<file path="config.mk">
export PLATFORM = asap7
export DESIGN_NAME = pulse_stretch_sched
export DESIGN_NICKNAME = d
export VERILOG_FILES = /design/src/rtl/pulse_stretch_sched_pkg.sv /design/src/rtl/pss_rr_arb.sv /design/src/rtl/pulse_stretch_sched.sv
export SDC_FILE = /design/constraint.sdc
export NUM_CORES = 1
export LEC_CHECK = 0
export ABC_CLOCK_PERIOD_IN_PS = 494
export BUFFER_PORTS_ARGS = -buffer_cell BUFx2_ASAP7_75t_R
export CAP_MARGIN = 10
export CORE_MARGIN = 1.2
export CORE_UTILIZATION = 50
export CORNER = TC
export CTS_CLUSTER_DIAMETER = 5
export DETAILED_ROUTE_END_ITERATION = 8
export PLACE_DENSITY = 0.75
export SYNTH_ARGS = -nofsm -noshare
export SYNTH_HDL_FRONTEND = slang
export SYNTH_SLANG_ARGS = --single-unit
</file>
<file path="constraint.sdc">
# times in ps, capacitances in fF
create_clock -name clk -period 494 [get_ports clk]
set_input_delay 74.1 -clock clk [delete_from_list [all_inputs] [get_ports clk]]
set_output_delay 74.1 -clock clk [all_outputs]
set_load 1 [all_outputs]
</file>
<file path="src/rtl/pulse_stretch_sched_pkg.sv">
// Shared constants and FSM encoding for the pulse stretch scheduler.
package pulse_stretch_sched_pkg;

  localparam int N_DEF  = 4;
  localparam int IW_DEF = 2;
  localparam int CW_DEF = 4;
  localparam int LW_DEF = 8;

  typedef enum logic [1:0] {
    ST_IDLE  = 2'd0,
    ST_PULSE = 2'd1,
    ST_GAP   = 2'd2
  } state_t;

endpackage

</file>
<file path="src/rtl/pss_rr_arb.sv">
// Combinational round-robin arbiter: search starts at the requester after ptr.
module pss_rr_arb
  import pulse_stretch_sched_pkg::*;
#(
  parameter int N  = N_DEF,
  parameter int IW = IW_DEF
) (
  input  logic [N-1:0]  req,
  input  logic [IW-1:0] ptr,
  output logic [N-1:0]  gnt,
  output logic [IW-1:0] gnt_id,
  output logic          valid
);

  localparam logic [IW-1:0] LAST_ID = IW'(N - 1);
  localparam logic [IW:0]   N_W     = (IW + 1)'(N);

  logic [IW-1:0]  start;
  logic [2*N-1:0] dbl_shift;
  logic [N-1:0]   rot;
  logic [IW-1:0]  off;
  logic [IW:0]    sum;

  assign start = (ptr == LAST_ID) ? '0 : ptr + 1'b1;

  // Doubling the vector turns the wrap-around rotate into a plain shift.
  assign dbl_shift = {req, req} >> start;
  assign rot       = dbl_shift[N-1:0];

  always_comb begin
    off = '0;
    for (int k = N - 1; k >= 0; k--) begin
      if (rot[k]) off = IW'(k);
    end
  end

  assign sum    = {1'b0, start} + {1'b0, off};
  assign gnt_id = (sum >= N_W) ? IW'(sum - N_W) : sum[IW-1:0];
  assign valid  = |req;
  assign gnt    = valid ? (N'(1) << gnt_id) : '0;

endmodule

</file>
<file path="src/rtl/pulse_stretch_sched.sv">
// Shares one stretched-pulse channel among N counted event requesters.
// Define PULSE_STRETCH_SCHED_COALESCE_EN to replace counters with 1-bit pending flags.
module pulse_stretch_sched
  import pulse_stretch_sched_pkg::*;
#(
  parameter int N  = N_DEF,
  parameter int IW = IW_DEF,
  parameter int CW = CW_DEF,
  parameter int LW = LW_DEF
) (
  input  logic          clk,
  input  logic          nreset,
  input  logic          en,
  input  logic [LW-1:0] cfg_len,
  input  logic [LW-1:0] cfg_gap,
  input  logic [N-1:0]  in_pulse,
  input  logic          ovf_clear,
  output logic          out,
  output logic [IW-1:0] out_id,
  output logic          busy,
  output logic [N-1:0]  pending,
  output logic [N-1:0]  overflow
);

  state_t        state_reg, state_next;
  logic [LW-1:0] tmr_reg, tmr_next;
  logic [LW-1:0] gap_reg, gap_next;
  logic [IW-1:0] id_reg, id_next;
  logic [IW-1:0] ptr_reg, ptr_next;

  logic [N-1:0]  gnt;
  logic [IW-1:0] gnt_id;
  logic          gnt_valid;
  logic          grant;

  pss_rr_arb #(
    .N  (N),
    .IW (IW)
  ) u_arb (
    .req    (pending),
    .ptr    (ptr_reg),
    .gnt    (gnt),
    .gnt_id (gnt_id),
    .valid  (gnt_valid)
  );

  always_comb begin
    state_next = state_reg;
    tmr_next   = tmr_reg;
    gap_next   = gap_reg;
    id_next    = id_reg;
    ptr_next   = ptr_reg;
    grant      = 1'b0;
    case (state_reg)
      ST_IDLE: begin
        if (en && gnt_valid) begin
          grant      = 1'b1;
          id_next    = gnt_id;
          ptr_next   = gnt_id;
          tmr_next   = cfg_len;
          gap_next   = cfg_gap;
          state_next = ST_PULSE;
        end
      end
      ST_PULSE: begin
        // The same down-counter is reloaded with the latched gap on exit.
        if (tmr_reg == '0) begin
          tmr_next   = gap_reg;
          state_next = ST_GAP;
        end else begin
          tmr_next = tmr_reg - 1'b1;
        end
      end
      ST_GAP: begin
        if (tmr_reg == '0) begin
          state_next = ST_IDLE;
        end else begin
          tmr_next = tmr_reg - 1'b1;
        end
      end
      default: state_next = ST_IDLE;
    endcase
  end

  always_ff @(posedge clk) begin
    if (!nreset) begin
      state_reg <= ST_IDLE;
      tmr_reg   <= '0;
      gap_reg   <= '0;
      id_reg    <= '0;
      ptr_reg   <= IW'(N - 1);
    end else begin
      state_reg <= state_next;
      tmr_reg   <= tmr_next;
      gap_reg   <= gap_next;
      id_reg    <= id_next;
      ptr_reg   <= ptr_next;
    end
  end

  assign out    = (state_reg == ST_PULSE);
  assign busy   = (state_reg == ST_PULSE) || (state_reg == ST_GAP);
  assign out_id = id_reg;

`ifdef PULSE_STRETCH_SCHED_COALESCE_EN
  logic unused_ovf_clear;
  assign unused_ovf_clear = ovf_clear;
`endif

  for (genvar gi = 0; gi < N; gi++) begin : g_req
    logic inc;
    logic dec;
    assign inc = in_pulse[gi];
    assign dec = grant & gnt[gi];

`ifdef PULSE_STRETCH_SCHED_COALESCE_EN
    logic flag_reg;

    // An event on the grant cycle arrives after the grant, so it keeps the flag set.
    always_ff @(posedge clk) begin
      if (!nreset) begin
        flag_reg <= 1'b0;
      end else if (inc) begin
        flag_reg <= 1'b1;
      end else if (dec) begin
        flag_reg <= 1'b0;
      end
    end

    assign pending[gi]  = flag_reg;
    assign overflow[gi] = 1'b0;
`else
    logic [CW-1:0] cnt_reg;
    logic          ovf_reg;
    logic          sat;

    assign sat = &cnt_reg;

    always_ff @(posedge clk) begin
      if (!nreset) begin
        cnt_reg <= '0;
        ovf_reg <= 1'b0;
      end else begin
        if (inc && !dec && !sat) begin
          cnt_reg <= cnt_reg + 1'b1;
        end else if (dec && !inc) begin
          cnt_reg <= cnt_reg - 1'b1;
        end
        // A fresh overflow takes precedence over a same-cycle clear.
        if (inc && !dec && sat) begin
          ovf_reg <= 1'b1;
        end else if (ovf_clear) begin
          ovf_reg <= 1'b0;
        end
      end
    end

    assign pending[gi]  = |cnt_reg;
    assign overflow[gi] = ovf_reg;
`endif
  end

endmodule
</file>
* After elaboration in Yosys (flattened, before gate mapping) *
Index checks and enable logic that the tools add are counted.

operators by class
  add/subtract/negate cells = 12
  order comparisons = 1
  eq/ne operators = 7
  shifts and indexed selects = 2
  muxes and demuxes = 30
  bitwise logic cells = 4
  reductions and logical operators = 53

operators by type and width
  operator             count
  $mux 4               9
  $mux 8               3
  $pmux 8 s3           1
  $mux 2               9
  $logic_and 1x1->1    17
  $add 4x1->4 const B  4
  $reduce_and 4->1     4
  $reduce_bool 2->1    8
  $reduce_or 16->1     1
  $reduce_or 4->1      4
  $sub 4x1->4 const B  4
  $logic_not 1->1      12
  $logic_not 8->1      1
  $shr 8x2->4          1
  $sub 8x1->8 const B  1
  $mux 1               7
  $ne 2x2->1 const B   3
  $pmux 2 s3           1
  $reduce_and 3->1     2
  $and 1x1->1          4
  $eq 2x2->1 const B   2
  $shl 1x2->4 const A  1
  $add 2x2->3          1
  $ge 3x3->1 const B   1
  other kinds (8)      8

word-level totals
  bits in registers = 42
  input port bits = 24
  output and inout bits = 12
  logic and storage cells = 122

* Longest topological paths before layout *
Gate-level depths: netlist of the first run.

  depth after elaboration = 17
  mapped depth = 13
  mapped depth without buffers = 11

* Hierarchy *
From an unflattened synthesis of the first run, not the netlist that was laid out.

unflattened totals
  cell total of the unflattened synthesis = 331
  area, all modules = 40.387 um^2

modules (own cells, without submodules)
  module               instances  cells each  area an instance (um^2)  seq. area each (um^2)
  pulse_stretch_sched  1          297         37.048                   12.247
  pss_rr_arb           1          34          3.339                    0.000

* Worst setup path before layout of the first run *
OpenSTA, ideal clock, no wires.

  path kind = flip-flop to flip-flop
  from = register g_req[2].cnt_reg[1]
  to = register g_req[2].cnt_reg[2]
  library setup time = 17.0 ps
  data arrival time = 405.8 ps
  required time = 477.0 ps
  slack = 71.2 ps
  cell stages (with the launch flop) = 14
  buffers on the path = 2
  period minus slack after synthesis = 422.8 ps
  cell sequence = DFFHQNx1 > BUFx6f > AND4x1 > BUFx3 > AND4x2 > AO211x2 > AOI21x1 > AO21x1 > INVx1 > FAx1 > OR4x1 > OAI21x1 > XNOR2x2 > AND2x2

between the ends
  word-level cells in the longest chain between the ends = 16
  elaborated cells on any way between the ends = 28
  classes of those cells = 4 x add/sub; 1 x order compare; 2 x shift; 10 x mux; 1 x bitwise; 10 x reduce/logical

ends and longest elaborated chain
  item                                                line                        text
  from (decl)                                         pulse_stretch_sched.sv:133  logic [CW-1:0] cnt_reg;
  from (signal assigned)                              pulse_stretch_sched.sv:145  cnt_reg <= cnt_reg + 1'b1;
  from (signal assigned)                              pulse_stretch_sched.sv:147  cnt_reg <= cnt_reg - 1'b1;
  $reduce_or 4->1                                     pulse_stretch_sched.sv:158  assign pending[gi] = |cnt_reg;
  $shr 8x2->4                                         pss_rr_arb.sv:27            assign dbl_shift = {req, req} >> start;
  $mux 2 (4 in series)                                pss_rr_arb.sv:33            if (rot[k]) off = IW'(k);
  $add 2x2->3                                         pss_rr_arb.sv:37            assign sum = {1'b0, start} + {1'b0, off};
  $ge 3x3->1 / $sub 2x1->2 (equally long branches)    pss_rr_arb.sv:38            assign gnt_id = (sum >= N_W) ? IW'(sum - N_W) : sum[IW-1:0];
  $mux 2                                              pss_rr_arb.sv:38
  $shl 1x2->4                                         pss_rr_arb.sv:40            assign gnt = valid ? (N'(1) << gnt_id) : '0;
  $mux 4                                              pss_rr_arb.sv:40
  $and 1x1->1                                         pulse_stretch_sched.sv:114  assign dec = grant & gnt[gi];
  $logic_not 1->1                                     pulse_stretch_sched.sv:144  if (inc && !dec && !sat) begin
  $logic_and 1x1->1 (2 in series)                     pulse_stretch_sched.sv:144
  $mux 4 / $reduce_bool 2->1 (equally long branches)  n/a

Parallel ways exist; a longest one is shown, timed or not. The select of a mux whose other input is x is not followed.
A chain may end at the register's enable or synchronous reset.

* Worst setup path after layout of the first run *
  from = register g_req[1].cnt_reg[1]
  to = register g_req[2].cnt_reg[2]

between the ends
  word-level cells in the longest chain between the ends = 16
  elaborated cells on any way between the ends = 23
  classes of those cells = 2 x add/sub; 1 x order compare; 2 x shift; 9 x mux; 1 x bitwise; 8 x reduce/logical

ends and longest elaborated chain
  item                                                line
  from (decl)                                         pulse_stretch_sched.sv:133
  from (signal assigned)                              pulse_stretch_sched.sv:145
  from (signal assigned)                              pulse_stretch_sched.sv:147
  $reduce_or 4->1                                     pulse_stretch_sched.sv:158
  $shr 8x2->4                                         pss_rr_arb.sv:27
  $mux 2 (4 in series)                                pss_rr_arb.sv:33
  $add 2x2->3                                         pss_rr_arb.sv:37
  $ge 3x3->1 / $sub 2x1->2 (equally long branches)    pss_rr_arb.sv:38
  $mux 2                                              pss_rr_arb.sv:38
  $shl 1x2->4                                         pss_rr_arb.sv:40
  $mux 4                                              pss_rr_arb.sv:40
  $and 1x1->1 *                                       pulse_stretch_sched.sv:114
  $logic_not 1->1                                     pulse_stretch_sched.sv:144
  $logic_and 1x1->1 (2 in series)                     pulse_stretch_sched.sv:144
  $mux 4 / $reduce_bool 2->1 (equally long branches)  n/a

Every way passes the cells marked *; elsewhere a longest branch is shown, timed or not.

==> impl_metrics.csv, run 1 <==
group,metric,value,unit
status,status,"complete, no violations",
final_layout,final_core_util,56.2,%
placement,place_area,44.9,µm²
final_layout,n_fill_cell,454,
setup_path,crit_chain,"AND4x1 > AND4x2 > AO211x2 > AOI21x1 > AO21x1 > INVx1 > FAx1 > OR4x1 > OAI21x1 > XNOR2x2 > AND2x2",
clock_tree,cts_buffer_depth,2,
global_route,grt_overflow_total,0,
detailed_routing,drt-wirelength-per-cell,1.78,µm
placement,dp_hpwl,582,µm
final_layout,layout.nets,402,
placement,numPortBuffers,35,
clock_tree,cts_buffers,5,
timing,clock.fmax,2220,MHz
timing,drv_slew,0,
setup_path,reg2regPathDepth,11,
detailed_routing,route.m3.wl,374,µm
setup_path,cp.required,538,ps
detailed_routing,wl,791,µm
placement,dp_slack,50.5,ps
timing,worst_pin_slew,138,ps
clock_tree,cts-root-buf,"BUFx2",
detailed_routing,ant_nets,0,
final_layout,area_delta_synth_final,8.26,%
clock_tree,htreeDepth,2,
placement,gp_congestion,0.565,
global_route,grt_max_degree,42,
detailed_routing,first_iter_violations,110,
power,power.leakage,0.0371,µW
setup_path,rr_endpoint,"g_req[2].cnt_reg[2]",
setup_path,setup.worst_path.class,"reg2reg",
flow_run,drv_cap,0,
global_route,grt_first_pass_wirelength,1.31,mm
yosys,synth_area_per_cell,0.119,µm²
detailed_routing,wl_m4,55,µm
timing,min_period,450,ps
die,core,81.3,µm²
clock_tree,clk_pin_slew,39,ps
final_layout,design_area,45.7,µm²
yosys,ys.flop_type,"DFFHQNx1",
timing,relSlewSlack,57.0,%
global_route,grtUsageTotal,7.21,%
detailed_routing,num_vias,3142,
min_path,hp-start,"cfg_gap[3]",
detailed_routing,viasPerCell,7.08,
final_layout,largest_reg_flops,16,
yosys,ys_warn_count,1,
yosys,synth.distinct_cells,34,
detailed_routing,wl_m2,336,µm
timing,timing.setup.tns,0,ps
final_layout,diodes,0,
setup_path,critPathArrivalTime,495,ps
timing,rsz0062_at_grt,"no",
yosys,ys_seq_area_share,29.0,%
placement,numPlacedInstances,436,
min_path,hold_path_depth,2,
yosys,synth_cells,354,
die,pin_count,36,
power,vdd_drop_max,3980,µV
die,die_w,11.6,µm
timing,setup_viol_count_final,0,
yosys,synth_comb_area_leader,"compound AO/OA/AOI/OAI gates",
yosys,synthAdderAreaFrac,0.484,%
die,die-area,134,µm²
setup_path,worst-path-buf-inv,1,
global_route,grt_pass1_vias,2955,
setup_path,regToRegSetupSlack,44,ps
yosys,synthSimpleGateAreaFrac,27.8,%
timing,min_period_over_period,91.2,%
timing,fin_skew,4.76,ps
die,rows,33,
timing,fin_ws,43.7,ps
power,power_density,16300,nW/µm²
yosys,async_flop_share,0,%
min_path,holdPathEnd,"gap_reg[3]",
final_layout,final_cells,444,
clock_tree,cts_tree,"done",
yosys,ys_seq_elements,42,
die,chipHeight,11.6,µm
setup_path,crit_family,"simple AND/OR/NAND/NOR gates",
setup_path,reg2reg_from,"g_req[1].cnt_reg[1]",
detailed_routing,dr.pass1.iters,4,
min_path,hold_path_class,"in2reg",
setup_path,crit_fanout,9,
die,initial_core_util,51.9,%
yosys,synth-xor-area-share,2.66,%
setup_path,max_stage_delay,81,ps
yosys,synth_fp_nets,379,
clock_tree,cts_setup_buffers,0,
final_layout,drive_above_1_share,36.2,%
yosys,synthesis.area,42.2,µm²
timing,finalHoldViolCount,0,
detailed_routing,drc,0,
clock_tree,cts_resized,0,
clock_tree,clock_latency,56,ps
setup_path,crit_path_start_kind,"flip-flop",
clock_tree,hold_buffers,0,
setup_path,crit_slowest_cell,"DFFHQNx1",
yosys,synth_compound_area_share,30.2,%
detailed_routing,dr.max_layer_used,"M5",
clock_tree,cts_sinks,42,
setup_path,cp-end-kind,"flip-flop",
==> metal layers <==
metal | track usage (%) | vias up
M7 | 0 | -
M6 | 0 | 0
M5 | 2.44 | 0
M4 | 2.07 | 30
M3 | 14.0 | 148
M2 | 16.7 | 1681
M1 | - | 1283
==> power breakdown <==
part / internal, µW / switching [µW] / total [µW]
Sequential: 166 / 41.9 / 208
Combinational: 223 / 255 / 478
Clock: 24.4 / 33.1 / 57.5
Total: 414 / 330 / 744
==> synthesized netlist by cell type, types with 2 or more instances <==
cell type  number  area (µm²)
AND2x2         30        2.62
AND3x1         14        1.22
AND4x1          6       0.612
AND4x2          2       0.233
AND5x1          2       0.233
AO211x2         2       0.467
AO21x1         25        2.19
AO221x1         4       0.583
AO32x1          7       0.816
AOI211x1        4       0.700
AOI21x1        11        1.28
BUFx2          14        1.02
BUFx3           5       0.437
BUFx6f          5       0.729
DFFHQNx1       42        12.2
INVx1          45        1.97
NAND2x1        28        2.45
NAND3x1         4       0.642
NOR2x1         11       0.962
OA211x2        19        2.22
OA21x2         16        1.63
OA222x2         3       0.525
OAI21x1         7       0.816
OAI22x1         7        1.02
OR2x2           7       0.612
OR3x1          14        1.22
OR4x1           8       0.816
XNOR2x2         5       0.802
XOR2x2          2       0.321
==> cell families (layout without fill, tap and decap cells) <==
| group | after synthesis | in the layout |
|---|---|---|
| XOR/XNOR | 7 | 7 |
| AO/OA/AOI/OAI | 108 | 108 |
| adder cells (fa/ha/maj) | 1 | 1 |
| flip-flops | 42 | 42 |
| AND/OR/NAND/NOR | 127 | 127 |
| buffers and inverters | 69 | 93 |
==> worst register-to-register path, stage by stage (launching register included) <==
cell      delay, ps
DFFHQNx1         81
AND4x1           68
AND4x2           56
AO211x2          34
AOI21x1          20
AO21x1           38
INVx1            18
FAx1             24
OR4x1            45
OAI21x1          11
XNOR2x2          25
AND2x2           19
==> layout by cell type (no fill, tap or decap) <==
master | Yosys | final
OR2x2 | 7 | 7
AO32x1 | 7 | 7
OR4x1 | 8 | 8
OR3x1 | 14 | 14
AND3x1 | 14 | 14
AND2x2 | 30 | 30
BUFx3 | 5 | 5
NAND3x1 | 4 | 4
AND4x1 | 6 | 6
AND5x1 | 2 | 2
OA21x2 | 16 | 16
NAND2x1 | 28 | 28
OAI22x1 | 7 | 7
XOR2x2 | 2 | 2
AOI21x1 | 11 | 11
DFFHQNx1 | 42 | 42
BUFx10 | 0 | 1
AO221x1 | 4 | 4
OR5x1 | 1 | 1
AO21x1 | 25 | 25
OA31x2 | 1 | 1
AOI211x1 | 4 | 4
FAx1 | 1 | 1
OA222x2 | 3 | 3
XNOR2x2 | 5 | 5
NOR2x1 | 11 | 11
INVx1 | 45 | 45
OAI21x1 | 7 | 7
BUFx4f | 0 | 1
AND4x2 | 2 | 2
AO221x2 | 1 | 1
AO211x2 | 2 | 2
AO21x2 | 1 | 1
OA211x2 | 19 | 19
BUFx2 | 14 | 41
==> how the worst max path moves through the flow <==
stage	to	slack [ps]	cells after the start	startpoint
2_1_floorplan	g_req[2].cnt_reg[2]	71	13	g_req[2].cnt_reg[1]
3_3_place_gp	g_req[2].cnt_reg[2]	60	11	g_req[1].cnt_reg[1]
3_5_place_dp	g_req[2].cnt_reg[2]	51	11	g_req[1].cnt_reg[1]
4_1_cts	g_req[2].cnt_reg[2]	47	11	g_req[1].cnt_reg[1]
5_1_grt	g_req[2].cnt_reg[2]	30	11	g_req[1].cnt_reg[1]
6_report	g_req[2].cnt_reg[2]	44	11	g_req[1].cnt_reg[1]
==> per-stage QoR <==
step	hold WS [ps]	power, µW
after detailed placement	68.4	688
after global placement	68.4	683
after global routing	39.4	773
final	43.6	744
after floorplan	66.2	654
after CTS	42.2	743
==> cell type report <==
type	instances	area [µm²]	share of cell area [%]
Multi-Input combinational cell	243	25.8	56.5
Sequential cell	42	12.2	26.8
Timing Repair Buffer	40	2.99	6.54
Inverter	45	1.97	4.31
Tap cell	66	1.92	4.21
Clock buffer	8	0.758	1.66
(Power assumes the default switching activity.)
==> inputs of run 2 (changes only) <==
--- a/config.mk
+++ b/config.mk
@@ -8,12 +8,15 @@
 export ABC_CLOCK_PERIOD_IN_PS = 494
 export BUFFER_PORTS_ARGS = -buffer_cell BUFx2_ASAP7_75t_R
 export CAP_MARGIN = 10
+export CORE_ASPECT_RATIO = 0.8
 export CORE_MARGIN = 1.2
 export CORE_UTILIZATION = 50
 export CORNER = TC
 export CTS_CLUSTER_DIAMETER = 5
 export DETAILED_ROUTE_END_ITERATION = 8
-export PLACE_DENSITY = 0.75
+export PLACE_DENSITY = 0.76
 export SYNTH_ARGS = -nofsm -noshare
 export SYNTH_HDL_FRONTEND = slang
+export SYNTH_HIERARCHICAL = 1
+export SYNTH_MINIMUM_KEEP_SIZE = 0
 export SYNTH_SLANG_ARGS = --single-unit
==> run 2 against run 1 <==
Compared with the run above:
- cell count fell by 3.4%
- critical endpoint is now g_req[1].cnt_reg[2]
- sequential power fell by 4%
- via count fell by 4.0%
- highest routed layer unchanged
- clock power rose by 19%
==> impl_metrics.csv, run 2 <==
group,metric,value,unit
power,switchingPower,301,µW
power,power_density,16000,nW/µm²
yosys,yosys-top-cells-area,"DFFHQNx1, AND2x2, OA211x2",
yosys,ys_seq_elements,42,
setup_path,cp_common_cell,"AND2x2",
global_route,grt_pass1_vias,2772,
final_layout,drive_above_1_share,39.1,%
yosys,synth_common_cells,"INVx1, DFFHQNx1, AND2x2",
placement,numPortBuffers,35,
detailed_routing,num_vias,3015,
setup_path,crit_slowest_cell,"DFFHQNx1",
final_layout,largest_reg_flops,16,
timing,setup_viol_count_final,0,
timing,min_period,472,ps
yosys,yosysMostFrequentCell,"INVx1",
status,status,"complete, no violations",
min_path,hp-start,"cfg_gap[7]",
yosys,synthesis.area,40.4,µm²
clock_tree,cts_buffer_depth,2,
yosys,async_flop_share,0,%
detailed_routing,drt-wirelength-per-cell,1.71,µm
timing,clock.fmax,2120,MHz
setup_path,cp-startpoint,"g_req[3].cnt_reg[2]",
global_route,grt_max_degree,43,
timing,fin_skew,5.71,ps
placement,gp_congestion,0.578,
power,pwr-share-clk,9.4,%
clock_tree,clk_pin_slew,43,ps
yosys,ys.flop_type,"DFFHQNx1",
detailed_routing,first_iter_violations,55,
timing,worst_pin_slew,134,ps
setup_path,cp-end-kind,"flip-flop",
detailed_routing,wl,735,µm
setup_path,crit_fanout,5,
detailed_routing,dr.pass1.iters,3,
min_path,hold_path_class,"in2reg",
clock_tree,htreeDepth,2,
setup_path,crit_path_start_kind,"flip-flop",
die,pin_count,36,
yosys,synth_cells,331,
global_route,grtUsageTotal,7.07,%
yosys,synth_area_per_cell,0.122,µm²
power,comb_power_share,63.2,%
final_layout,diodes,0,
flow_run,drv_cap,0,
yosys,synth_fp_nets,359,
setup_path,cp.required,552,ps
yosys,ys_warn_count,33,
yosys,synth_top_cell_area_share,30.3,%
setup_path,setup.worst_path.class,"reg2reg",
power,power_frac_seq,27.4,%
yosys,yosysTopAreaCell,"DFFHQNx1",
timing,min_period_over_period,95.6,%
detailed_routing,ant_nets,0,
timing,timing.setup.tns,0,ps
power,p_int,426,µW
die,initial_core_util,51.6,%
final_layout,layout.nets,398,
die,die_w,12.4,µm
timing,drv_slew,0,
power,switching_share,41.5,%
die,rows,29,
clock_tree,cts_buffers,5,
placement,numPlacedInstances,420,
setup_path,crit_family,"simple AND/OR/NAND/NOR gates",
clock_tree,clock_latency,57,ps
final_layout,layout_common_cells,"INVx1, DFFHQNx1, BUFx2",
timing,relSlewSlack,58.2,%
final_layout,area_delta_synth_final,12.3,%
clock_tree,cts_sinks,42,
power,vdd_drop_max,3530,µV
setup_path,max_stage_delay,61,ps
setup_path,worst-path-buf-inv,2,
final_layout,layout_commonest_cell,"INVx1",
power,power.leakage,0.0375,µW
detailed_routing,viasPerCell,7.03,
timing,finalHoldViolCount,0,
yosys,synth.distinct_cells,42,
setup_path,critPathArrivalTime,530,ps
setup_path,reg2reg_from,"g_req[3].cnt_reg[2]",
setup_path,crit_chain,"AND2x2 > AND3x1 > INVx1 > NOR2x1 > AO21x1 > AO22x1 > AND2x2 > AND5x1 > NOR2x1 > AND2x2 > FAx1 > INVx1 > AND3x1 > AOI21x1 > NAND2x1 > OA211x2",
clock_tree,cts_tree,"done",
die,core,78.2,µm²
final_layout,final_cells,429,
global_route,grt_first_pass_wirelength,1.22,mm
clock_tree,cts-root-buf,"BUFx2",
placement,dp_hpwl,554,µm
timing,rsz0062_at_grt,"no",
die,die-area,130,µm²
detailed_routing,drc,0,
global_route,grt_overflow_total,0,
die,chipHeight,10.4,µm
yosys,ys_seq_area_share,30.3,%
final_layout,n_fill_cell,433,
-- run 2: cell count changes in the layout (fill, tap and decap cells not counted), sizes merged, moves of 5 or more --
cell	change
AOI21	-6
AO21	-6
OAI22	-5
BUF	+7
OR4	-6
OR3	-8
AO22	+6
NAND2	-7
-- run 2: stage by stage --
stage	setup WS, ps	total power [µW]	util, %	hold slack [ps]	instance area (µm²)
after global placement	30.7	654	56.7	59.2	44.3
after floorplan	10.0	595	-	56.4	40.4
final	21.6	727	58.0	41.9	45.4
after detailed placement	23.3	659	56.7	60.0	44.3
after global routing	1.53	756	58.0	38.3	45.4
after CTS	19.0	724	57.9	41.3	45.3
-- run 2: logic make-up (layout without fill, tap and decap cells) --
kind of cell               after synthesis  after routing  share of synthesized area [%]
buffers and inverters                   64            104                           8.63
AOI/OAI and AO/OA                      101            101                           29.5
adders and majority gates                4              4                           2.02
DFF                                     42             42                           30.3
and+or+nand+nor                        112            112                           26.2
xor gates and xnor gates                 8              8                           3.32
-- run 2: worst paths after layout --
path                    endpoint  slack, ps  cells after the start
min                   gap_reg[7]         42                      2
min reg2reg            out_id[0]         59                      1
max reg2reg  g_req[1].cnt_reg[2]         22                     16
max          g_req[1].cnt_reg[2]         22                     16
-- run 2: what timing repair did --
action / in CTS / in global routing
setup buffers: 0 / 1
gates resized for setup: 0 / 0
hold buffers: 0 / 0
setup endpoints to repair: 0 / 1
endpoints found under the hold margin: 0 / 0
-- run 2: layout make-up --
class,instances,area (µm²),share of cell area (%)
clock buffer,7,0.875,1.93
clock inverter,1,0.0729,0.161
inverter,48,2.14,4.72
multi-input combinational,225,24.7,54.3
sequential,42,12.2,27.0
tap,58,1.69,3.73
timing repair buffer,48,3.69,8.13
-- run 2: power groups by stage --
stage                     combinational (µW)  clock (µW)  sequential [µW]
after floorplan                          387           0              208
after detailed placement                 454           0              204
after global placement                   450           0              204
final                                    460        68.3              199
after global routing                     483        71.6              202
after CTS                                456        68.8              199
-- run 2: routing by layer --
metal  vias to the layer above  wire length (µm)  track usage [%]
M2                        1590               303             17.7
M4                          31                73             2.43
M5                           0                26             2.06
M3                         172               331             12.4
M1                        1222                 -                -
M6                           0                 0                0
M7                           -                 0                0
==> inputs of run 3 (changes only) <==
--- a/config.mk
+++ b/config.mk
@@ -15,6 +15,7 @@
 export CTS_CLUSTER_DIAMETER = 5
 export DETAILED_ROUTE_END_ITERATION = 8
 export PLACE_DENSITY = 0.76
+export SETUP_SLACK_MARGIN = 30.0
 export SYNTH_ARGS = -nofsm -noshare
 export SYNTH_HDL_FRONTEND = slang
 export SYNTH_HIERARCHICAL = 1
==> run 3 against run 2 <==
Compared with the run above:
- final area up 1.3%
- register-to-register slack better by 20 ps
- flip-flop and latch count stayed put
- combinational power rose by 2%
- via count is 2.2% higher
- first-iteration DRC count up 140%
- cell count rose by 0.93%
- maximum frequency increased by 4.4%
- hold slack barely moved
- count of clock-buffer cells in the layout did not move
- sequential power is essentially flat
- largest cell class unchanged
- largest power group unchanged
- highest routed layer unchanged
==> impl_metrics.csv, run 3 (synthesis results as in run 2) <==
group,metric,value,unit
timing,clock.fmax,2210,MHz
placement,place_area,44.4,µm²
global_route,grt_util_m2,17.3,%
clock_tree,cts_buffer_depth,2,
final_layout,layout_common_cells,"INVx1, DFFHQNx1, BUFx2",
final_layout,diodes,0,
detailed_routing,drc,0,
timing,relSlewSlack,56.4,%
detailed_routing,viasPerCell,7.12,
global_route,grtUsageTotal,7.40,%
global_route,grtUsagem4,2.00,%
die,die_w,12.4,µm
timing,finalHoldViolCount,0,
die,die-area,130,µm²
power,power_density,16000,nW/µm²
final_layout,largest_reg_flops,16,
placement,dp_hpwl,572,µm
clock_tree,cts_buffers,5,
clock_tree,cts_sinks,42,
placement,gp_congestion,0.601,
timing,min_period,452,ps
detailed_routing,wl,775,µm
power,power.leakage,0.0381,µW
clock_tree,cts-root-buf,"BUFx2",
die,rows,29,
global_route,grt_pass1_vias,2878,
setup_path,setup.worst_path.class,"reg2reg",
timing,setup_viol_count_final,0,
clock_tree,hold_buffers,0,
final_layout,area_delta_synth_final,13.9,%
detailed_routing,ant_nets,0,
final_layout,design_area,46.0,µm²
setup_path,critPathArrivalTime,498,ps
clock_tree,clock_latency,57,ps
global_route,grtUsagem3,14.3,%
setup_path,worst-path-buf-inv,3,
final_layout,layout_commonest_cell,"INVx1",
setup_path,crit_path_start_kind,"flip-flop",
timing,min_period_over_period,91.6,%
die,core,78.2,µm²
flow_run,drv_cap,0,
setup_path,max_stage_delay,78,ps
die,chipHeight,10.4,µm
detailed_routing,num_vias,3081,
clock_tree,htreeDepth,2,
power,power,734,µW
setup_path,crit_slowest_cell,"DFFHQNx1",
detailed_routing,dr.pass1.iters,4,
setup_path,crit_family,"compound AO/OA/AOI/OAI gates",
min_path,hold_path_class,"in2reg",
clock_tree,cts_tree,"done",
timing,timing.setup.tns,0,ps
setup_path,crit_chain,"AND4x1 > INVx1 > INVx1 > OA21x2 > OA21x2 > AND5x1 > AOI211x1 > FAx1 > INVx1 > AND3x1 > AOI211x1 > OA21x2",
setup_path,cp.required,539,ps
die,initial_core_util,51.6,%
timing,drv_slew,0,
global_route,top_usage_layer,"M2",
final_layout,drive_above_1_share,41.6,%
placement,numPortBuffers,35,
timing,worst_pin_slew,139,ps
die,pin_count,36,
timing,fin_skew,5.95,ps
status,status,"complete, no violations",
final_layout,layout.nets,402,
detailed_routing,drt-wirelength-per-cell,1.79,µm
power,vdd_drop_max,4620,µV
clock_tree,clk_pin_slew,42,ps
timing,rsz0062_at_grt,"no",
setup_path,cp-end-kind,"flip-flop",
global_route,grt_overflow_total,0,
global_route,grt_max_degree,43,
detailed_routing,first_iter_violations,130,
global_route,grt_first_pass_wirelength,1.27,mm
setup_path,crit_fanout,8,
[run 3: worst paths after layout]
kind	startpoint	end	slack, ps	cells after the start
worst min-delay path	cfg_gap[7]	gap_reg[7]	42	2
worst min register to register	out_id[0]	out_id[0]	57	1
worst max register to register	g_req[1].cnt_reg[0]	g_req[0].cnt_reg[2]	42	12
worst max-delay path	g_req[1].cnt_reg[0]	g_req[0].cnt_reg[2]	42	12
[run 3: per-stage QoR]
| stage | worst slack (ps) | utilization [%] | cells | hold WS, ps |
|---|---|---|---|---|
| 4_1_cts | 30.7 | 58.0 | 427 | 40.3 |
| 6_report | 41.7 | 58.8 | 433 | 41.9 |
| 3_3_place_gp | 40.4 | 56.8 | 418 | 58.8 |
| 2_1_floorplan | 31.2 | - | 331 | 56.4 |
| 3_5_place_dp | 32.6 | 56.8 | 418 | 59.0 |
| 5_1_grt | 26.4 | 58.8 | 433 | 37.9 |
[run 3: metal layers]
metal  vias up  part of all wire (%)  routed length (µm)
M1        1230                     -                   -
M2        1652                    38                 296
M3         162                    49                 382
M4          37                   8.6                  67
M5           0                   3.6                  28
M6           0                     0                   0
M7           -                     0                   0
[run 3: report_power, final]
| part | total (µW) | internal (µW) | switching (µW) | leakage, µW |
|---|---|---|---|---|
| Clock | 62.9 | 28.1 | 34.8 | 0.00103 |
| Sequential | 200 | 166 | 34.3 | 0.00947 |
| Combinational | 471 | 233 | 239 | 0.0276 |
[run 3: repair_timing]
action	CTS	global route
setup endpoints to repair	1	2
resized for setup	0	5
setup buffers	1	6
pin swaps	0	3
hold endpoints to repair	0	0
[run 3: area by class of cell]
cell class | count | area [µm²]
fill | 436 | 32.2
tap | 58 | 1.69
clock inverter | 1 | 0.0729
inverter | 48 | 2.19
timing repair buffer | 52 | 4.04
clock buffer | 7 | 0.773
multi-input combinational | 225 | 25.0
sequential | 42 | 12.3
